This design was run with a modified .lib file in place of the original IHP SG13G2 PDK's. Gate delays, capacitances and power were changed (see the excerpt below), so these are not the results of the original IHP SG13G2. The PDK's .lef, .gds and wire RC files are unchanged.

===== src/rtl/Defines.sv =====
// Shared fixed-point, address and activation types for the inference datapath.
package Defines;

  typedef logic [15:0]        IntResAddr_t;
  typedef logic [15:0]        ParamAddr_t;
  typedef logic [9:0]         VectorLen_t;
  typedef logic signed [23:0] CompFx_t;

  typedef enum logic [1:0] {
    NO_ACTIVATION    = 2'd0,
    RELU_ACTIVATION  = 2'd1,
    SWISH_ACTIVATION = 2'd2
  } Activation_t;

endpackage


===== src/rtl/dense_layer_sequencer.sv =====
// Walks the shared MAC unit through one dense layer, one output row per job,
// and writes each row result back to intermediate-result memory.
module dense_layer_sequencer
  import Defines::*;
#(
  parameter int unsigned MAX_ROWS = 64
) (
  input  logic                           clk,
  input  logic                           rst_n,
  input  logic                           start,
  input  IntResAddr_t                    cfg_in_addr,
  input  ParamAddr_t                     cfg_kernel_addr,
  input  ParamAddr_t                     cfg_bias_addr,
  input  IntResAddr_t                    cfg_out_addr,
  input  VectorLen_t                     cfg_len,
  input  logic [$clog2(MAX_ROWS+1)-1:0]  cfg_num_rows,
  input  Activation_t                    cfg_act,
  output logic                           busy,
  output logic                           done,
  output logic                           mac_start,
  output IntResAddr_t                    mac_in_addr,
  output ParamAddr_t                     mac_kernel_addr,
  output ParamAddr_t                     mac_bias_addr,
  output VectorLen_t                     mac_len,
  output Activation_t                    mac_act,
  input  logic                           mac_done,
  input  CompFx_t                        mac_result,
  output logic                           wr_en,
  output IntResAddr_t                    wr_addr,
  output CompFx_t                        wr_data,
  input  logic                           wr_ready
);

  localparam int unsigned RowW = $clog2(MAX_ROWS + 1);

  typedef enum logic [2:0] {StIdle, StIssue, StWait, StWrite, StFinish} state_e;

  state_e          state_q, state_d;
  logic [RowW-1:0] row_q, num_rows_q, row_inc;
  IntResAddr_t     in_addr_q, out_row_q, wr_addr_q;
  ParamAddr_t      kernel_addr_q, bias_addr_q;
  VectorLen_t      len_q;
  Activation_t     act_q;
  CompFx_t         wr_data_q;

  assign row_inc = row_q + 1'b1;

  always_ff @(posedge clk or negedge rst_n) begin
    if (!rst_n) begin
      state_q       <= StIdle;
      row_q         <= '0;
      num_rows_q    <= '0;
      in_addr_q     <= '0;
      out_row_q     <= '0;
      wr_addr_q     <= '0;
      kernel_addr_q <= '0;
      bias_addr_q   <= '0;
      len_q         <= '0;
      act_q         <= NO_ACTIVATION;
      wr_data_q     <= '0;
    end else begin
      state_q <= state_d;
      unique case (state_q)
        StIdle: begin
          if (start) begin
            row_q         <= '0;
            num_rows_q    <= cfg_num_rows;
            in_addr_q     <= cfg_in_addr;
            out_row_q     <= cfg_out_addr;
            kernel_addr_q <= cfg_kernel_addr;
            bias_addr_q   <= cfg_bias_addr;
            len_q         <= cfg_len;
            act_q         <= cfg_act;
          end
        end
        StWait: begin
          if (mac_done) begin
            wr_data_q <= mac_result;
            wr_addr_q <= out_row_q;
          end
        end
        StWrite: begin
          // Row addresses advance by accumulation; the kernel stride wraps with the address width.
          if (wr_ready) begin
            row_q         <= row_inc;
            kernel_addr_q <= kernel_addr_q + ParamAddr_t'(len_q);
            bias_addr_q   <= bias_addr_q + 1'b1;
            out_row_q     <= out_row_q + 1'b1;
          end
        end
        default: ;
      endcase
    end
  end

  always_comb begin
    state_d   = state_q;
    busy      = 1'b0;
    done      = 1'b0;
    mac_start = 1'b0;
    wr_en     = 1'b0;
    unique case (state_q)
      StIdle: begin
        if (start) state_d = (cfg_num_rows == '0) ? StFinish : StIssue;
      end
      StIssue: begin
        busy      = 1'b1;
        mac_start = 1'b1;
        state_d   = StWait;
      end
      StWait: begin
        busy = 1'b1;
        if (mac_done) state_d = StWrite;
      end
      StWrite: begin
        busy  = 1'b1;
        wr_en = 1'b1;
        if (wr_ready) state_d = (row_inc == num_rows_q) ? StFinish : StIssue;
      end
      StFinish: begin
        done    = 1'b1;
        state_d = StIdle;
      end
      default: state_d = StIdle;
    endcase
  end

  assign mac_in_addr     = in_addr_q;
  assign mac_kernel_addr = kernel_addr_q;
  assign mac_bias_addr   = bias_addr_q;
  assign mac_len         = len_q;
  assign mac_act         = act_q;
  assign wr_addr         = wr_addr_q;
  assign wr_data         = wr_data_q;

endmodule


===== config.mk =====
export PLATFORM = ihp-sg13g2
export DESIGN_NAME = dense_layer_sequencer
export DESIGN_NICKNAME = d
export VERILOG_FILES = /design/src/rtl/Defines.sv /design/src/rtl/dense_layer_sequencer.sv
export SDC_FILE = /design/constraint.sdc
export NUM_CORES = 1
export LEC_CHECK = 0
export ABC_AREA = 1
export BUFFER_PORTS_ARGS = -buffer_cell sg13g2_buf_4
export CAP_MARGIN = 5
export CORE_MARGIN = 17
export CORE_UTILIZATION = 30
export CTS_CLUSTER_DIAMETER = 150
export DETAILED_ROUTE_END_ITERATION = 8
export LIB_FILES = /design/modified/sg13g2_stdcell_typ_1p20V_25C.lib
export PLACE_DENSITY_LB_ADDON = 0.2
export SLEW_MARGIN = 20
export SYNTH_ARGS = -nofsm -noshare
export SYNTH_HDL_FRONTEND = slang
export SYNTH_SLANG_ARGS = --single-unit

===== constraint.sdc =====
create_clock -name clk -period 2.7 [get_ports clk]
set_input_delay 0.54 -clock clk [delete_from_list [all_inputs] [get_ports clk]]
set_output_delay 0.54 -clock clk [all_outputs]
set_load 0.01 [all_outputs]

===== ihp-sg13g2_excerpts/config.mk =====
# From ihp-sg13g2/config.mk (excerpt)
# The design's config.mk overrides what is set with ?=.
export DONT_USE_CELLS += \
sg13g2_lgcp_1 \
sg13g2_sighold \
sg13g2_slgcp_1 \
sg13g2_dfrbp_2
export IO_PLACER_V ?= Metal2
export IO_PLACER_H ?= Metal3
export CORE_MARGIN ?= 17.5
export PLACE_DENSITY ?= 0.65
export MIN_ROUTING_LAYER    ?= Metal2
export MAX_ROUTING_LAYER    ?= Metal5

===== ihp-sg13g2_excerpts/tech.lef =====
# From ihp-sg13g2/lef/sg13g2_tech.lef (excerpt)
LAYER Metal2
  TYPE ROUTING ;
  DIRECTION VERTICAL ;
  PITCH 0.48 ;
  WIDTH 0.20 ;
END Metal2
LAYER Metal3
  TYPE ROUTING ;
  DIRECTION HORIZONTAL ;
  PITCH 0.42 ;
  WIDTH 0.20 ;
END Metal3
LAYER Metal4
  TYPE ROUTING ;
  DIRECTION VERTICAL ;
  PITCH 0.48 ;
  WIDTH 0.20 ;
END Metal4
LAYER Metal5
  TYPE ROUTING ;
  DIRECTION HORIZONTAL ;
  PITCH 0.42 ;
  WIDTH 0.20 ;
END Metal5
# From ihp-sg13g2/lef/sg13g2_stdcell.lef (excerpt)
SITE CoreSite
  CLASS CORE ;
  SIZE 0.48 BY 3.78 ;
END CoreSite

===== ihp-sg13g2_excerpts/setRC.tcl =====
# From ihp-sg13g2/setRC.tcl (excerpt)
# Resistance in kohm and capacitance in pF, per um of wire. Final timing uses extracted values instead.
set_layer_rc -layer Metal2 -resistance 2.53519E-03 -capacitance 1.69121E-04
set_layer_rc -layer Metal3 -resistance 1.54329E-03 -capacitance 1.82832E-04
set_layer_rc -layer Metal4 -resistance 6.31424E-04 -capacitance 1.66454E-04
set_layer_rc -layer Metal5 -resistance 6.84051E-04 -capacitance 8.57431E-05
set_wire_rc -signal -resistance 2.07259E-03 -capacitance 1.73072E-04
set_wire_rc -clock -resistance 2.48603E-03 -capacitance 1.44812E-04

===== ihp-sg13g2_excerpts/modified/cells.lib =====
/* modified .lib (not the original values) */
/* An excerpt, not the whole library; the values are the modified ones that the flow read. Cells:
   for some kinds of gate, the type with the most instances after synthesis of the first run. It
   also covers part of the worst setup path after synthesis of the first run. Delay tables are given
   for some arcs of that path, cut to the rows and columns near its slews and loads. Where several
   tables fit an arc's edges, the slowest sets its delay; tables that set no delay on this path are
   left out. The other tables are samples, cut to their first index points. Everything else is left
   out. */
/* /design/modified/sg13g2_stdcell_typ_1p20V_25C.lib (modified) */
library (sg13g2_stdcell_typ_1p20V_25C) {
  delay_model : table_lookup;
  capacitive_load_unit (1,pf);
  leakage_power_unit : "1pW";
  time_unit : "1ns";
  voltage_unit : "1V";
  nom_voltage : 1.2;
  power_lut_template (POWER_7x7ds1) {
    variable_1 : input_transition_time;
    variable_2 : total_output_net_capacitance;
  }
  lu_table_template (TIMING_DELAY_7x7ds1) {
    variable_1 : input_net_transition;
    variable_2 : total_output_net_capacitance;
  }
  power_lut_template (passive_POWER_7x1ds1) {
    variable_1 : input_transition_time;
  }
  cell (sg13g2_a21o_1) {
    area : 12.7008;
    cell_leakage_power : 365.664;
    pin (X) {
      direction : "output";
      function : "((A1*A2)+B1)";
      timing () {
        related_pin : "A1";
        timing_sense : positive_unate;
        timing_type : combinational;
        when : "!B1";
        cell_fall (TIMING_DELAY_7x7ds1) {
          index_1 ("0.0186, 0.0966");
          index_2 ("0.001, 0.0234");
          values ( \
            "0.137127, 0.231948", \
            "0.181652, 0.277483" \
          );
        }
      }
    }
    pin (A1) {
      direction : "input";
      capacitance : 0.00187513;
      rise_capacitance : 0.00186989;
      fall_capacitance : 0.00188038;
    }
    pin (A2) {
      direction : "input";
      capacitance : 0.00193706;
      rise_capacitance : 0.00196746;
      fall_capacitance : 0.00190666;
    }
    pin (B1) {
      direction : "input";
      capacitance : 0.00181582;
      rise_capacitance : 0.00186021;
      fall_capacitance : 0.00177144;
    }
  }
  cell (sg13g2_and3_1) {
    area : 12.7008;
    cell_leakage_power : 354.922;
    pin (X) {
      direction : "output";
      function : "(A*B*C)";
      timing () {
        related_pin : "A";
        timing_sense : positive_unate;
        timing_type : combinational;
        cell_rise (TIMING_DELAY_7x7ds1) {
          index_1 ("0.0186, 0.0966");
          index_2 ("0.001, 0.0234, 0.039");
          values ( \
            "0.155528, 0.286329, 0.362385", \
            "0.210541, 0.342225, 0.418779" \
          );
        }
      }
    }
    pin (A) {
      direction : "input";
      capacitance : 0.00235822;
      rise_capacitance : 0.0023516;
      fall_capacitance : 0.00236483;
    }
    pin (B) {
      direction : "input";
      capacitance : 0.0023384;
      rise_capacitance : 0.00237757;
      fall_capacitance : 0.00229923;
    }
    pin (C) {
      direction : "input";
      capacitance : 0.00234591;
      rise_capacitance : 0.00239625;
      fall_capacitance : 0.00229557;
    }
  }
  cell (sg13g2_buf_1) {
    area : 7.2576;
    cell_leakage_power : 231.666;
    pin (X) {
      direction : "output";
      function : "A";
      timing () {
        related_pin : "A";
        timing_sense : positive_unate;
        timing_type : combinational;
        cell_rise (TIMING_DELAY_7x7ds1) {
          index_1 ("0.0186, 0.0966, 0.174");
          index_2 ("0.001, 0.0234");
          values ( \
            "0.057156, 0.132612", \
            "0.0954204, 0.171612", \
            "0.119356, 0.196396" \
          );
        }
      }
    }
    pin (A) {
      direction : "input";
      capacitance : 0.00181071;
      rise_capacitance : 0.00183418;
      fall_capacitance : 0.00178724;
    }
  }
  cell (sg13g2_dfrbpq_1) {
    area : 48.9888;
    cell_leakage_power : 1235.45;
    pin (Q) {
      direction : "output";
      function : "IQ";
      timing () {
        related_pin : "CLK";
        timing_sense : non_unate;
        timing_type : rising_edge;
        cell_rise (TIMING_DELAY_7x7ds1) {
          index_1 ("0.0186, 0.0966");
          index_2 ("0.001, 0.0234");
          values ( \
            "0.167254, 0.237065", \
            "0.207455, 0.277881" \
          );
        }
      }
    }
    pin (CLK) {
      direction : "input";
      capacitance : 0.00235423;
      rise_capacitance : 0.00252395;
      fall_capacitance : 0.00215622;
      internal_power () {
        rise_power (passive_POWER_7x1ds1) {
          index_1 ("0.0186, 0.0966");
          values ( \
            "0.013919, 0.0134322" \
          );
        }
      }
    }
    pin (D) {
      direction : "input";
      capacitance : 0.00120668;
      rise_capacitance : 0.0011981;
      fall_capacitance : 0.00121526;
    }
    pin (RESET_B) {
      direction : "input";
      capacitance : 0.00432366;
      rise_capacitance : 0.0043321;
      fall_capacitance : 0.00431662;
    }
    ff (IQ,IQN) {
      clear : "RESET_B'";
      clocked_on : "CLK";
      next_state : "D";
    }
  }
  cell (sg13g2_inv_1) {
    area : 5.4432;
    cell_leakage_power : 98.915;
    pin (Y) {
      direction : "output";
      function : "!(A)";
    }
    pin (A) {
      direction : "input";
      capacitance : 0.00266673;
      rise_capacitance : 0.00271486;
      fall_capacitance : 0.00261861;
    }
  }
  cell (sg13g2_inv_2) {
    area : 7.2576;
    pin (Y) {
      direction : "output";
      function : "!(A)";
      timing () {
        related_pin : "A";
        timing_sense : negative_unate;
        timing_type : combinational;
        cell_rise (TIMING_DELAY_7x7ds1) {
          index_1 ("0.0186, 0.0966");
          index_2 ("0.001, 0.0468");
          values ( \
            "0.0191335, 0.0902032", \
            "0.0360199, 0.135586" \
          );
        }
      }
    }
    pin (A) {
      direction : "input";
      capacitance : 0.00527764;
      rise_capacitance : 0.00537205;
      fall_capacitance : 0.00518322;
    }
  }
  cell (sg13g2_mux2_1) {
    area : 18.144;
    cell_leakage_power : 428.63;
    pin (X) {
      direction : "output";
      function : "(!S*A0)+(S*A1)";
      timing () {
        related_pin : "A0";
        timing_sense : positive_unate;
        timing_type : combinational;
        cell_rise (TIMING_DELAY_7x7ds1) {
          index_1 ("0.0186, 0.0966, 0.174");
          index_2 ("0.001, 0.0234, 0.039");
          values ( \
            "0.108867, 0.206182, 0.267351", \
            "0.157805, 0.255578, 0.31688", \
            "0.191107, 0.290111, 0.35161" \
          );
        }
      }
      internal_power () {
        related_pin : "S";
        rise_power (POWER_7x7ds1) {
          index_1 ("0.0186, 0.0966");
          index_2 ("0.001, 0.0234, 0.039");
          values ( \
            "0.0153397, 0.015983, 0.0160294", \
            "0.0151854, 0.015796, 0.0158947" \
          );
        }
      }
    }
    pin (A0) {
      direction : "input";
      capacitance : 0.00258591;
      rise_capacitance : 0.0026254;
      fall_capacitance : 0.00254641;
    }
    pin (A1) {
      direction : "input";
      capacitance : 0.00268269;
      rise_capacitance : 0.00272202;
      fall_capacitance : 0.00264336;
    }
    pin (S) {
      direction : "input";
      capacitance : 0.00469679;
      rise_capacitance : 0.00473983;
      fall_capacitance : 0.00465375;
    }
  }
  cell (sg13g2_nand2_1) {
    area : 7.2576;
    cell_leakage_power : 180.365;
    pin (Y) {
      direction : "output";
      function : "!(A*B)";
    }
    pin (A) {
      direction : "input";
      capacitance : 0.00259734;
      rise_capacitance : 0.00263488;
      fall_capacitance : 0.0025598;
    }
    pin (B) {
      direction : "input";
      capacitance : 0.00268031;
      rise_capacitance : 0.00278643;
      fall_capacitance : 0.00257418;
    }
  }
  cell (sg13g2_nand3_1) {
    area : 9.072;
    pin (Y) {
      direction : "output";
      function : "!(A*B*C)";
      timing () {
        related_pin : "A";
        timing_sense : negative_unate;
        timing_type : combinational;
        cell_fall (TIMING_DELAY_7x7ds1) {
          index_1 ("0.0966, 0.174, 0.3294");
          index_2 ("0.001, 0.0234, 0.039");
          values ( \
            "0.0833047, 0.260497, 0.372809", \
            "0.10276, 0.302795, 0.417329", \
            "0.129775, 0.373448, 0.499349" \
          );
        }
      }
    }
    pin (A) {
      direction : "input";
      capacitance : 0.00259179;
      rise_capacitance : 0.00262417;
      fall_capacitance : 0.00255942;
    }
    pin (B) {
      direction : "input";
      capacitance : 0.00270854;
      rise_capacitance : 0.00280342;
      fall_capacitance : 0.00261366;
    }
    pin (C) {
      direction : "input";
      capacitance : 0.00268125;
      rise_capacitance : 0.00279023;
      fall_capacitance : 0.00257228;
    }
  }
  cell (sg13g2_nor2_2) {
    area : 10.8864;
    cell_leakage_power : 238.84;
    pin (Y) {
      direction : "output";
      function : "!(A+B)";
      timing () {
        related_pin : "B";
        timing_sense : negative_unate;
        timing_type : combinational;
        cell_rise (TIMING_DELAY_7x7ds1) {
          index_1 ("0.0186, 0.0966, 0.174");
          index_2 ("0.001, 0.0234, 0.039");
          values ( \
            "0.0565308, 0.180757, 0.263854", \
            "0.0938845, 0.2425, 0.327464", \
            "0.113106, 0.294136, 0.386613" \
          );
        }
      }
    }
    pin (A) {
      direction : "input";
      capacitance : 0.00412036;
      rise_capacitance : 0.0040879;
      fall_capacitance : 0.00415282;
    }
    pin (B) {
      direction : "input";
      capacitance : 0.00397907;
      rise_capacitance : 0.0040833;
      fall_capacitance : 0.00387483;
    }
  }
  cell (sg13g2_o21ai_1) {
    area : 9.072;
    cell_leakage_power : 322.932;
    pin (Y) {
      direction : "output";
      function : "!((A1+A2)*B1)";
      timing () {
        related_pin : "B1";
        timing_sense : negative_unate;
        timing_type : combinational;
        when : "(!A1 * A2)";
        cell_rise (TIMING_DELAY_7x7ds1) {
          index_1 ("0.0186, 0.0966");
          index_2 ("0.001, 0.0234, 0.039");
          values ( \
            "0.0364337, 0.14437, 0.21705", \
            "0.0694889, 0.204686, 0.278947" \
          );
        }
      }
      internal_power () {
        related_pin : "B1";
        rise_power (POWER_7x7ds1) {
          index_1 ("0.0186, 0.0966, 0.174");
          index_2 ("0.001, 0.0234");
          values ( \
            "0.0025029, 0.00326191", \
            "0.00227624, 0.00291308", \
            "0.00249538, 0.00269929" \
          );
        }
      }
    }
    pin (A1) {
      direction : "input";
      capacitance : 0.00242752;
      rise_capacitance : 0.00249421;
      fall_capacitance : 0.00236082;
    }
    pin (A2) {
      direction : "input";
      capacitance : 0.00240523;
      rise_capacitance : 0.00253983;
      fall_capacitance : 0.00227064;
    }
    pin (B1) {
      direction : "input";
      capacitance : 0.00231093;
      rise_capacitance : 0.00237573;
      fall_capacitance : 0.00224614;
    }
  }
  cell (sg13g2_or2_1) {
    area : 9.072;
    cell_leakage_power : 301.025;
    pin (X) {
      direction : "output";
      function : "(A+B)";
      timing () {
        related_pin : "A";
        timing_sense : positive_unate;
        timing_type : combinational;
        cell_rise (TIMING_DELAY_7x7ds1) {
          index_1 ("0.0186, 0.0966");
          index_2 ("0.001, 0.0234");
          values ( \
            "0.0738404, 0.160267", \
            "0.122525, 0.209637" \
          );
        }
      }
    }
    pin (A) {
      direction : "input";
      capacitance : 0.0025675;
      rise_capacitance : 0.00255767;
      fall_capacitance : 0.00257732;
    }
    pin (B) {
      direction : "input";
      capacitance : 0.002389;
      rise_capacitance : 0.00244292;
      fall_capacitance : 0.00233508;
    }
  }
  cell (sg13g2_xnor2_1) {
    area : 14.5152;
    cell_leakage_power : 414.854;
    pin (Y) {
      direction : "output";
      function : "!(A^B)";
      timing () {
        related_pin : "B";
        timing_sense : positive_unate;
        timing_type : combinational;
        when : "A";
        cell_fall (TIMING_DELAY_7x7ds1) {
          index_1 ("0.0966, 0.174, 0.3294");
          index_2 ("0.001, 0.0234");
          values ( \
            "0.139304, 0.264812", \
            "0.167162, 0.294221", \
            "0.207104, 0.337699" \
          );
        }
      }
    }
    pin (A) {
      direction : "input";
      capacitance : 0.00387904;
      rise_capacitance : 0.00390194;
      fall_capacitance : 0.00385613;
    }
    pin (B) {
      direction : "input";
      capacitance : 0.00351093;
      rise_capacitance : 0.00352563;
      fall_capacitance : 0.00349624;
    }
  }
}

# results with the modified .lib
# [Word level (Yosys, flattened, before mapping)]
# Cells that the tools add are included.
[totals] regBits=133 in_bits=112 output_inout_bits=104 elab_cells=53
[classes] n_addsub=4 n_eq_ne=8 muxes=22 n_reduce_logical=8
[op_table] op="two-way mux 16 bit" count=6
[op_table] op="case mux 16 bit (2 select lines)" count=3
[op_table] op="adder 16 x 1 -> 16 bit (second input constant)" count=2
[op_table] op="adder 16 x 10 -> 16 bit" count=1
[op_table] op="two-way mux 3 bit" count=5
[op_table] op="two-way mux 7 bit" count=2
[op_table] op="case mux 7 bit (2 select lines)" count=1
[op_table] op="case mux 3 bit (4 select lines)" count=1
[op_table] op="adder 7 x 1 -> 7 bit (second input constant)" count=1
[op_table] op="== test 7 bit" count=1
[op_table] op="zero test 7 bit" count=1
[op_table] op="== test 3 x 2 -> 1 bit (second input constant)" count=2
[op_table] op="!= test 2 bit (second input constant)" count=3
[op_table] op="AND reduction 3 bit" count=2
[op_table] op="two-way mux 1 bit" count=4
[op_table] op="AND reduction 2 bit" count=2
[op_table] op="== test 3 x 1 -> 1 bit (second input constant)" count=1
[op_table] op="== test 3 bit (second input constant)" count=1
[op_table] op="zero test 3 bit" count=1
[op_table] op="OR reduction 3 bit" count=1
[op_table] op="nonzero test 2 bit" count=1

# [Logic depth before layout (Yosys ltp)]
# Gate-level depths: netlist of the first run.
[logic_depth] ltp_word=5 ltp_mapped=21 ltp_nobuf=21

# [Worst setup path after synthesis of the first run]
# OpenSTA, ideal clock, no wires.
[synth_timing] path_type="register to register" startpoint="register bias_addr_q[0], in the netlist mac_bias_addr[0]" endpoint="register bias_addr_q[15], in the netlist mac_bias_addr[15]" setup_ns=0.142 arrival_time_ns=1.861 required_time_ns=2.558 path_slack_ns=0.697 path_stages_with_launch=19 path_buffers=0 period_less_slack_ns=2.003 cell_sequence="dfrbpq_1 nand2_2 inv_2 nand2_2 nor2_2 nand2_2 inv_2 nand2_2 nor2_2 nand3_1 nor2_2 nand2_2 inv_2 nand2_2 nor2_2 nand3_1 xnor2_1 a21o_1 o21ai_1"
[synth_via] elab_chain_len=3
[synth_rtl] item="start, declared" line="dense_layer_sequencer.sv:41" text="ParamAddr_t kernel_addr_q, bias_addr_q;"
[synth_rtl] item="start signal, assigned" line="dense_layer_sequencer.sv:71" text="bias_addr_q <= cfg_bias_addr;"
[synth_rtl] item="start signal, assigned" line="dense_layer_sequencer.sv:87" text="bias_addr_q <= bias_addr_q + 1'b1;"
[synth_rtl] item="adder 16 x 1 -> 16 bit" line="dense_layer_sequencer.sv:87"
[synth_rtl] item="two-way mux 16 bit" line="dense_layer_sequencer.sv:84" text="if (wr_ready) begin"
[synth_rtl] item="case mux 16 bit (2 select lines)" line="dense_layer_sequencer.sv:63" text="unique case (state_q)"
# No other way between the ends. The select of a mux whose other input is x is not followed.
# A chain may end at the register's enable or synchronous reset.

# [Worst setup path after layout of the first run]
# Same ends and word-level chain as after synthesis.

# [Use of the excerpt's cells after synthesis of the first run]
[synth_cells_by_type] lib_cell="dfrbpq_1" count=133 area_um2=6515.5
[synth_cells_by_type] lib_cell="nand2_1" count=114 area_um2=827.4
[synth_cells_by_type] lib_cell="o21ai_1" count=105 area_um2=952.6
[synth_cells_by_type] lib_cell="inv_1" count=94 area_um2=511.7
[synth_cells_by_type] lib_cell="mux2_1" count=64 area_um2=1161.2
[synth_cells_by_type] lib_cell="buf_1" count=26 area_um2=188.7
[synth_cells_by_type] lib_cell="nand3_1" count=24 area_um2=217.7
[synth_cells_by_type] lib_cell="a21o_1" count=22 area_um2=279.4
[synth_cells_by_type] lib_cell="xnor2_1" count=21 area_um2=304.8
[synth_cells_by_type] lib_cell="nor2_2" count=8 area_um2=87.1
[synth_cells_by_type] lib_cell="inv_2" count=6 area_um2=43.5
[synth_cells_by_type] lib_cell="and3_1" count=1 area_um2=12.7
[synth_cells_by_type] lib_cell="or2_1" count=1 area_um2=9.1
[synth_cells_by_type] lib_cell="types not in the excerpt (11)" count=70 area_um2=819.5
[synth_cells_by_type] lib_cell="all cells" count=689 area_um2=11930.9

# [Worst setup path after synthesis of the first run, arc by arc]
# OpenSTA, ideal clock, no wires.
[synth_launch] path_type="register to register" launch_clk_at_ns=0.0000
[synth_arcs] lib_cell="dfrbpq_1" pins="CLK->Q" edge_in_out="rise->rise" in_slew_ns=0.0000 output_load_pF=0.0203 cell_delay_ns=0.2178
[synth_arcs] lib_cell="nand2_2" pins="A->Y" edge_in_out="rise->fall" in_slew_ns=0.0977 output_load_pF=0.0052 cell_delay_ns=0.0719
[synth_arcs] lib_cell="inv_2" pins="A->Y" edge_in_out="fall->rise" in_slew_ns=0.0510 output_load_pF=0.0077 cell_delay_ns=0.0382
[synth_arcs] lib_cell="nand2_2" pins="A->Y" edge_in_out="rise->fall" in_slew_ns=0.0311 output_load_pF=0.0064 cell_delay_ns=0.0522
[synth_arcs] lib_cell="nor2_2" pins="B->Y" edge_in_out="fall->rise" in_slew_ns=0.0465 output_load_pF=0.0104 cell_delay_ns=0.1256
[synth_arcs] lib_cell="nand2_2" pins="A->Y" edge_in_out="rise->fall" in_slew_ns=0.1178 output_load_pF=0.0052 cell_delay_ns=0.0763
[synth_arcs] lib_cell="inv_2" pins="A->Y" edge_in_out="fall->rise" in_slew_ns=0.0546 output_load_pF=0.0077 cell_delay_ns=0.0392
[synth_arcs] lib_cell="nand2_2" pins="A->Y" edge_in_out="rise->fall" in_slew_ns=0.0318 output_load_pF=0.0059 cell_delay_ns=0.0509
[synth_arcs] lib_cell="nor2_2" pins="B->Y" edge_in_out="fall->rise" in_slew_ns=0.0446 output_load_pF=0.0078 cell_delay_ns=0.1092
[synth_arcs] lib_cell="nand3_1" pins="A->Y" edge_in_out="rise->fall" in_slew_ns=0.0989 output_load_pF=0.0077 cell_delay_ns=0.1368
[synth_arcs] lib_cell="nor2_2" pins="B->Y" edge_in_out="fall->rise" in_slew_ns=0.1175 output_load_pF=0.0077 cell_delay_ns=0.1458
[synth_arcs] lib_cell="nand2_2" pins="A->Y" edge_in_out="rise->fall" in_slew_ns=0.1204 output_load_pF=0.0052 cell_delay_ns=0.0768
[synth_arcs] lib_cell="inv_2" pins="A->Y" edge_in_out="fall->rise" in_slew_ns=0.0551 output_load_pF=0.0077 cell_delay_ns=0.0393
[synth_arcs] lib_cell="nand2_2" pins="A->Y" edge_in_out="rise->fall" in_slew_ns=0.0319 output_load_pF=0.0090 cell_delay_ns=0.0594
[synth_arcs] lib_cell="nor2_2" pins="B->Y" edge_in_out="fall->rise" in_slew_ns=0.0547 output_load_pF=0.0113 cell_delay_ns=0.1363
[synth_arcs] lib_cell="nand3_1" pins="A->Y" edge_in_out="rise->fall" in_slew_ns=0.1268 output_load_pF=0.0061 cell_delay_ns=0.1330
[synth_arcs] lib_cell="xnor2_1" pins="B->Y" edge_in_out="fall->fall" in_slew_ns=0.1090 output_load_pF=0.0019 cell_delay_ns=0.1487
[synth_arcs] lib_cell="a21o_1" pins="A1->X" edge_in_out="fall->fall" in_slew_ns=0.0464 output_load_pF=0.0022 cell_delay_ns=0.1583
[synth_arcs] lib_cell="o21ai_1" pins="B1->Y" edge_in_out="fall->rise" in_slew_ns=0.0382 output_load_pF=0.0012 cell_delay_ns=0.0458
[synth_capture] arrival_time_ns=1.8614 required_time_ns=2.5579 path_slack_ns=0.6966

# results with the modified .lib
==> results of run 1 <==
worst max-delay path, stage by stage, from the launching register on:
cell and delay, ns:
dfrbpq_1 0.23, nand2_2 0.07, inv_2 0.04, nand2_2 0.06, nor2_2 0.14, nand2_2 0.08
inv_2 0.04, nand2_2 0.06, nor2_2 0.13, nand3_1 0.18, nor2_2 0.18, nand2_2 0.09
inv_2 0.04, nand2_2 0.07, nor2_2 0.17, nand3_1 0.18, xnor2_1 0.17, a21o_1 0.17
o21ai_1 0.07
state kept, by name, indices dropped and copies added (netlist names), 10 cells and up:
signal,cells
wr_data,24
mac_bias_addr,16
mac_in_addr,16
mac_kernel_addr,16
out_row_q,16
wr_addr,16
mac_len,10
kinds of logic (layout without fill, tap and decap cells):
family | after synthesis | count (layout) | share of synthesized area [%]
simple gates | 180 | 180 | 12.3
compound gates | 143 | 143 | 11.8
flops | 133 | 133 | 54.6
buf+inv | 132 | 439 | 7.12
mux | 64 | 64 | 9.73
xor+xnor | 37 | 37 | 4.50
stage by stage:
stage / cells / total power, mW / instance area, um2 / hold WS, ns
3_5_place_dp: 942 / 9.30 / 15300 / 0.319
5_1_grt: 996 / 12.5 / 16800 / 0.327
6_report: 996 / 11.9 / 16800 / 0.325
4_1_cts: 996 / 12.0 / 16800 / 0.329
2_1_floorplan: 689 / 7.61 / 11900 / 0.304
3_3_place_gp: 942 / 9.29 / 15300 / 0.316
path summary, 6_finish.rpt:
kind / to / from / cells past startpoint
setup / recovery: mac_bias_addr[15]$_DFFE_PN0P_ / mac_bias_addr[0]$_DFFE_PN0P_ / 18
hold / removal: wr_addr[15]$_DFFE_PN0P_ / wr_addr[15]$_DFFE_PN0P_ / 2
setup reg to reg: mac_bias_addr[15]$_DFFE_PN0P_ / mac_bias_addr[0]$_DFFE_PN0P_ / 18
hold reg to reg: wr_addr[15]$_DFFE_PN0P_ / wr_addr[15]$_DFFE_PN0P_ / 2
max in group asynchronous: out_row_q[12]$_DFFE_PN0P_ / rst_n / 4
min in group asynchronous: wr_addr[11]$_DFFE_PN0P_ / rst_n / 1
area by class of cell:
type                            count  share of cell area, %
Timing Repair Buffer              285                   21.7
Sequential cell                   133                   38.8
Multi-Input combinational cell    424                   27.2
Inverter                          100                   3.30
Clock inverter                      5                  0.162
Clock buffer                       49                   8.95
cells in the mapped netlist (5+ instances only):
cell type	instances
nand2_2	11
nor2_2	8
nand2b_1	9
nor2_1	5
xnor2_1	21
nand3_1	24
mux2_1	64
inv_2	6
a22oi_1	15
nand2_1	114
inv_1	94
dfrbpq_1	133
o21ai_1	105
buf_1	26
xor2_1	16
a21o_1	22
metal layers:
layer	vias to the layer above	global-route usage [%]
Metal1	2969	-
Metal2	2359	15.5
Metal3	30	11.5
Metal4	2	0
Metal5	-	0
power by group through the flow:
| stage | logic (mW) | registers, mW | clock network, mW |
|---|---|---|---|
| 2_1_floorplan | 2.09 | 5.53 | 0 |
| 3_3_place_gp | 3.81 | 5.48 | 0 |
| 3_5_place_dp | 3.82 | 5.48 | 0 |
| 4_1_cts | 3.83 | 5.47 | 2.71 |
| 5_1_grt | 4.17 | 5.54 | 2.82 |
| 6_report | 3.77 | 5.45 | 2.67 |
==> metrics.txt, run 1 <==
nets 1105; via count 5360; Flop pwr share 45.8%; post-layout util 43.0%; average wire per standard cell 27.2 um; worst-path fanout max 4; total wire length 27100 um; clock skew 0.00966 ns; Mapped Nets 801; Cell Rows 52; largest net degree at the start of global routing 17; TAP cells 0; post-synth top area share 54.6%; area of the die 54500 um2; top layer in use Metal5; root buffer cell buf_8; Arr. time, crit path 2.57 ns; most frequent cells in the layout buf_4 (215), dfrbpq_1 (133), nand2_1 (114); multi-input logic area 4570 um2; Setup CP Type register to register; FF-to-FF setup slack 0.38 ns; P_leak 2710 nW; Power Density 707 nW/um2; dpl hpwl 21800 um; Switch Pwr 2.54 mW; dominant synthesized flop cell dfrbpq_1; Syn Inst Count 689; Filler Cell Count 2387; H-tree depth 5; Int Pwr 9.34 mW; post-CTS sizing 0; Die W 233 um; global-route wire length before repair 41300 um; Initial DRC Count 202; Metal4 wire length 122 um; Reg area 6520 um2; GRT Util Overall 6.66%; remaining antenna violation count 0; Die H 233 um; most common cell after layout, fill and taps aside buf_4; # IOs 216; Setup TNS Final 0 ns; CP Launch Type register; ratio of cells with drive above 1 in the final layout 29.8%; cell taking the most area after synthesis dfrbpq_1; min cycle time layout 2.32 ns; first drt pass iteration count 4; Clock power frac 22.5%; post-place setup slack 0.317 ns; via/cell ratio 5.38; initial antenna violation count 0; Post-CTS Setup Repair Bufs 0; fmax 431 MHz; CORE AREA 39100 um2; Logic pwr share 31.7%; Initial Utilization 30.5%; Synth Register Bits 133; Remaining Overflow, GRT 0; period utilization 86.0%; synthesized area per cell 17.3 um2; Synth cell types 24; Clk pin slew, worst setup/hold paths 0.03 ns; netlist area before placement 11900 um2; RSZ-0062 raised after global routing false; switching share of power 21.4%; number of global-route vias before repair 5902; worst setup margin 0.378 ns; Setup violations, final 0; status complete, but fails checks; Slew headroom 79.8%; Clock Latency Late Sink 0.40 ns; Fin. Hold Viols 0; CTS sink cnt 133; Max clock buf depth 3; VDD IR-drop max 9.92 mV; register area share after synthesis 54.6%; CTS tree built; Crit. End Element register; Synth area leaders dfrbpq_1 (55%), mux2_1 (9.7%), o21ai_1 (8.0%); min-delay worst type register to register; Post-route DRC 0; CTS Hold Bufs 0; max-fanout violation count 1; WP data required 2.95 ns; Final Wtd Congestion 0.559; total CTS buffers 49; worst slew pin tran 0.507 ns; Antenna Cells 0; PortBufs 215; Metal2 wire length 13800 um; Metal3 routed WL 13200 um; Syn-to-layout area delta 40.9%; failing checks max-fanout violations; max-cap viol count 0; Warnings, synthesis 1; final slew viol count 0
Power figures use the tool's default switching activity.
==> run 2, diff against run 1 <==
- CORE_UTILIZATION: 30 -> 53
- PLACE_DENSITY: default -> 0.93
- PLACE_DENSITY_LB_ADDON: 0.2 -> default
- RECOVER_POWER: default -> 25
# results with the modified .lib
==> run 2 against run 1 <==
The flow still finishes with violations (max-fanout violations). Global-route usage up 3.9 points. Sequential power about the same. Count of clock-buffer cells in the layout unchanged. Clock power about the same. Final area about the same. Sequential share of layout area about the same. Cell count up 0.10%. Die area down 38%. Routed wire length down 1.4%. Clock skew down 0.0031 ns. Critical path type unchanged. Largest cell class unchanged. Utilization up 33 points. Sequential cell count unchanged.
==> metrics.txt, run 2 (synthesis gave the netlist of run 1 again) <==
worst setup margin 0.346 ns (-0.0314 ns); Flop pwr share 46.0% (+0.2 points); CP Launch Type register; Initial DRC Count 332 (+64%); Syn-to-layout area delta 40.8% (about the same); via count 5544 (+3.4%); post-place setup slack 0.394 ns (+0.0772 ns); max-cap viol count 0 (unchanged); Clock Latency Late Sink 0.39 ns (about the same); Filler Cell Count 939 (-61%); switching share of power 21.7% (+0.28 points); crit path cell chain nand2_1 > inv_2 > nand2_2 > nor2_2 > nand2_2 > inv_2 > nand2_2 > nor2_2 > nand3_1 > nor2_2 > nand2_1 > inv_2 > nand2_2 > nor2_2 > nand3_1 > xnor2_1 > a21o_1 > o21ai_1; cell area after layout 16800 um2 (about the same); most frequent cells in the layout buf_4 (214), dfrbpq_1 (133), nand2_1 (114); worst slew pin tran 0.277 ns (-0.231 ns); nets 1106 (+0.090%); Arr. time, crit path 2.60 ns (+0.03 ns); Placed Area 15300 um2 (about the same); fmax 425 MHz (-1.3%); # IOs 216 (unchanged); min-delay worst type register to register; min cycle time layout 2.35 ns (+0.0314 ns); first drt pass iteration count 4 (unchanged); post-CTS sizing 0 (unchanged); GR Util Metal2 28.3% (+13 points); root buffer cell buf_8; Die H 184 um (-21%); number of global-route vias before repair 5817 (-1.4%); Power Density 708 nW/um2 (+0.18%); CTS sink cnt 133 (unchanged); VDD IR-drop max 8.40 mV (-15%); worst-path fanout max 3 (-1); Clock power frac 22.2% (-0.3 points); P_leak 950 nW (-65%); Die W 184 um (-21%); RSZ-0062 raised after global routing false; Switch Pwr 2.58 mW (+1.4%); largest net degree at the start of global routing 17 (unchanged); FF-to-FF setup slack 0.35 ns (-0.03 ns); remaining antenna violation count 0 (unchanged); most common cell after layout, fill and taps aside buf_4; Cell Rows 39 (-25%); CORE AREA 22100 um2 (-43%); PortBufs 215 (unchanged); hold slack 0.326 ns (+0.00129 ns); Fin. Hold Viols 0 (unchanged); TAP cells 0 (unchanged); Clk pin slew, worst setup/hold paths 0.03 ns (about the same); WP data required 2.94 ns (about the same); CTS Hold Bufs 0 (unchanged); via/cell ratio 5.56 (+3.3%); global-route track usage on Metal3 15.3% (+3.8 points); H-tree depth 5 (unchanged); total CTS buffers 49 (unchanged); Antenna Cells 0 (unchanged); GRT Util Overall 10.6% (+3.9 points); failing checks max-fanout violations; Post-route DRC 0 (unchanged); initial antenna violation count 0 (unchanged); Tot Pwr 11.9 mW (+0.10%); area of the die 33900 um2 (-38%); Crit-path slowest cell dfrbpq_1; slowest stage delay, CP 0.22 ns (about the same); Metal4 Resource Use GR 0.132% (+0.13 points); Reg area 6520 um2 (unchanged); Setup TNS Final 0 ns (unchanged); Slew headroom 89.0% (+9.2 points); total wire length 26700 um (-1.4%); Int Pwr 9.32 mW (-0.23%); final slew viol count 0 (unchanged); Crit. End Element register; CTS tree built; clock skew 0.00660 ns (-0.00306 ns); max-fanout violation count 1 (unchanged); Setup CP Type register to register; ratio of cells with drive above 1 in the final layout 29.0% (-0.83 points); average wire per standard cell 26.8 um (-1.5%); GRT busiest layer Metal2; global-route wire length before repair 40700 um (-1.5%); dpl hpwl 21300 um (-2.2%); Final Wtd Congestion 0.534 (-4.5%); max FFs per register 24 (unchanged); multi-input logic area 4570 um2 (unchanged); Remaining Overflow, GRT 0 (unchanged); Initial Utilization 54.0% (+23 points); period utilization 87.2% (+1.2 points); Max clock buf depth 3 (unchanged); status complete, but fails checks; Post-CTS Setup Repair Bufs 0 (unchanged); Setup violations, final 0 (unchanged); Logic pwr share 31.8% (about the same)
==> run 2: changes by cell type in the layout (fill, tap and decap cells not counted), sizes merged <==
cell	delta
buf	+1
==> run 2: layout make-up <==
| cell class | count | share of cell area, % |
|---|---|---|
| Clock buffer | 49 | 8.95 |
| Clock inverter | 5 | 0.162 |
| Timing Repair Buffer | 286 | 21.6 |
| Inverter | 100 | 3.30 |
| Multi-Input combinational cell | 424 | 27.2 |
| Sequential cell | 133 | 38.8 |
==> run 2: power groups by stage <==
stage                     clock [mW]  sequential [mW]  combinational (mW)
after floorplan                    0             5.53                2.09
after global placement             0             5.45                3.66
after detailed placement           0             5.50                3.77
after CTS                       2.66             5.48                3.81
after global routing            2.77             5.56                4.14
final                           2.64             5.47                3.79
==> run 2: worst paths after layout <==
path	cells after the start	endpoint	from
setup / recovery	18	out_row_q[15]$_DFFE_PN0P_	out_row_q[1]$_DFFE_PN0P_
hold / removal	2	wr_addr[12]$_DFFE_PN0P_	wr_addr[12]$_DFFE_PN0P_
setup reg to reg	18	out_row_q[15]$_DFFE_PN0P_	out_row_q[1]$_DFFE_PN0P_
hold reg to reg	2	wr_addr[12]$_DFFE_PN0P_	wr_addr[12]$_DFFE_PN0P_
max in group asynchronous	4	wr_data[8]$_DFFE_PN0P_	rst_n
min in group asynchronous	2	mac_bias_addr[4]$_DFFE_PN0P_	rst_n
==> run 2: per-stage QoR <==
stage / cells / utilization [%]
final: 997 / 76.1
after floorplan: 689 / -
after CTS: 997 / 76.1
after detailed placement: 943 / 69.2
after global routing: 997 / 76.1
after global placement: 943 / 69.2
==> run 2: critical path, delay by kind of cell, from the launching register on <==
family / cells / cell delay, ns
simple gates: 12 / 1.47
compound gates: 2 / 0.22
flops: 1 / 0.22
xor+xnor: 1 / 0.17
buf+inv: 3 / 0.16
==> run 2: metal layers <==
metal   vias to the layer above  wire, um  part of all wire [%]
Metal5                        -         0                     0
Metal4                        0       948                   3.6
Metal3                      127     10800                    40
Metal2                     2454     15000                    56
Metal1                     2963         -                     -
==> run 3, diff against run 2 <==
- CORE_UTILIZATION: 53 -> 34
- PLACE_DENSITY: 0.93 -> 0.67
# results with the modified .lib
==> run 3 against run 2 <==
The run still ends with max-fanout violations unresolved. Combinational power shrank 1%. Die area increased by 45%. Via count shrank 3.1%. Setup slack gained 0.019 ns. Utilization is 27 points lower. Final area about the same. First-iteration DRC count is 37% lower. Global-route usage decreased by 3.4 points. Hold slack got worse by 0.00066 ns. Sequential power about the same. Critical path depth rose by 1.
==> metrics.txt, run 3 (synthesis gave the netlist of run 1 again) <==
status complete, but fails checks; failing checks max-fanout violations; first drt pass iteration count 4 (unchanged); crit path cell chain nand2_2 > inv_2 > nand2_2 > nor2_2 > nand2_2 > inv_2 > nand2_2 > nor2_2 > nand3_1 > buf_2 > nor2_2 > nand2_2 > inv_2 > nand2_2 > nor2_2 > nand3_1 > xnor2_1 > a21o_1 > o21ai_1; Setup CP Type register to register; global-route wire length before repair 39600 um (-2.5%); Int Pwr 9.33 mW (+0.11%); average wire per standard cell 26.4 um (-1.2%); area of the die 49000 um2 (+45%); H-tree depth 5 (unchanged); max FFs per register 24 (unchanged); Initial DRC Count 208 (-37%); Arr. time, crit path 2.58 ns (-0.02 ns); Switch Pwr 2.53 mW (-2.0%); Cell Rows 49 (+26%); final slew viol count 0 (unchanged); Clk pin slew, worst setup/hold paths 0.03 ns (about the same); Crit-path slowest cell dfrbpq_1; Remaining Overflow, GRT 0 (unchanged); Power Density 705 nW/um2 (-0.45%); max-fanout violation count 1 (unchanged); Metal2 wire length 13500 um (-9.7%); root buffer cell buf_8; Setup TNS Final 0 ns (unchanged); CP dominant cell by count nand2_2; Final Wtd Congestion 0.558 (+4.5%); Filler Cell Count 2011 (+110%); Setup violations, final 0 (unchanged); Crit. End Element register; Max clock buf depth 3 (unchanged); Clock power frac 22.5% (+0.3 points); RSZ-0062 raised after global routing false; CTS sink cnt 133 (unchanged); # IOs 216 (unchanged); Die W 221 um (+20%); CORE AREA 34600 um2 (+57%); number of global-route vias before repair 5754 (-1.1%); period utilization 86.5% (-0.69 points); Worst Path Buf+Inv 4 (+1); multi-input logic area 4570 um2 (unchanged); most frequent cells in the layout buf_4 (214), dfrbpq_1 (133), nand2_1 (114); max-cap viol count 0 (unchanged); total wire length 26400 um (-1.0%); most common cell after layout, fill and taps aside buf_4; VDD IR-drop max 9.93 mV (+18%); WP data required 2.94 ns (about the same); Metal4 wire length 151 um (-84%); post-place setup slack 0.344 ns (-0.0502 ns); nets 1108 (+0.18%); worst setup margin 0.365 ns (+0.0187 ns); placed insts 944 (+0.11%); remaining antenna violation count 0 (unchanged); Clock Latency Late Sink 0.40 ns (about the same); CP top delay family simple AND/OR/NAND/NOR gates; min cycle time layout 2.34 ns (-0.0187 ns); Fin. Hold Viols 0 (unchanged); clock skew 0.00743 ns (+0.000830 ns); Metal3 routed WL 12700 um (+18%); Reg area 6520 um2 (unchanged); largest net degree at the start of global routing 17 (unchanged); final non-filler cell total 999 (+0.20%); worst slew pin tran 0.428 ns (+0.151 ns); CP Launch Type register; Logic pwr share 31.6% (-0.2 points); Flop pwr share 45.9% (about the same); min-delay worst type register to register; PortBufs 215 (unchanged); via/cell ratio 5.38 (-3.3%); Slew headroom 82.9% (-6.0 points); ratio of cells with drive above 1 in the final layout 29.0% (+0.042 points); dpl hpwl 21200 um (-0.35%); total CTS buffers 49 (unchanged); initial antenna violation count 0 (unchanged); post-CTS sizing 0 (unchanged); Initial Utilization 34.5% (-20 points); Die H 221 um (+20%); fmax 428 MHz (+0.80%); Syn-to-layout area delta 40.9% (about the same); CTS tree built; GRT Util Overall 7.16% (-3.4 points); switching share of power 21.3% (-0.37 points); via count 5370 (-3.1%); slowest stage delay, CP 0.23 ns (about the same); TAP cells 0 (unchanged); Post-route DRC 0 (unchanged); P_leak 2240 nW (+140%); worst-path fanout max 4 (+1); Antenna Cells 0 (unchanged)
[run 3: power by group through the flow]
stage | sequential (mW) | clock [mW] | combinational, mW
finish | 5.44 | 2.67 | 3.75
global placement | 5.46 | 0 | 3.75
detailed placement | 5.47 | 0 | 3.79
floorplan | 5.53 | 0 | 2.09
CTS | 5.46 | 2.70 | 3.80
global route | 5.54 | 2.80 | 4.12
[run 3: per-stage QoR]
step           util (%)  instance area, um2  total power, mW  hold slack [ns]
5_1_grt            48.6               16800             12.5            0.333
3_3_place_gp       44.2               15300             9.21            0.314
4_1_cts            48.6               16800             12.0            0.328
2_1_floorplan         -               11900             7.61            0.304
6_report           48.6               16800             11.9            0.326
3_5_place_dp       44.2               15300             9.26            0.318
[run 3: layout make-up]
| type | count | area share, % |
|---|---|---|
| repair buffers | 288 | 21.7 |
| flip-flops and latches | 133 | 38.7 |
| multi-input cells | 424 | 27.2 |
| clock buffers | 49 | 8.94 |
| inverters | 100 | 3.30 |
| clock inverters | 5 | 0.162 |
[run 3: worst paths after layout]
check	to	cells past startpoint	startpoint	slack, ns
hold / removal	wr_addr[2]$_DFFE_PN0P_	2	wr_addr[2]$_DFFE_PN0P_	0.33
hold reg to reg	wr_addr[2]$_DFFE_PN0P_	2	wr_addr[2]$_DFFE_PN0P_	0.33
min in group asynchronous	wr_data[21]$_DFFE_PN0P_	2	rst_n	0.59
setup reg to reg	mac_bias_addr[15]$_DFFE_PN0P_	19	mac_bias_addr[0]$_DFFE_PN0P_	0.36
max in group asynchronous	num_rows_q[1]$_DFFE_PN0P_	4	rst_n	1.44
setup / recovery	mac_bias_addr[15]$_DFFE_PN0P_	19	mac_bias_addr[0]$_DFFE_PN0P_	0.36
[run 3: metal layers]
metal   track usage, %  part of all wire, %
Metal5               0                0.053
Metal4               0                 0.57
Metal2            16.7                   51
Metal3            12.4                   48
[run 3: timing repair]
action / 4_1_cts / 5_1_grt
setup buffers: 0 / 1
hold buffers: 0 / 0
endpoints found under the setup margin: 0 / 1
[run 3: worst reg2reg max path: cells and delay by family, from the launching register on]
family	cells	stage delay (ns)
xor+xnor	1	0.17
flops	1	0.23
compound gates	2	0.24
buf+inv	4	0.25
simple gates	12	1.29
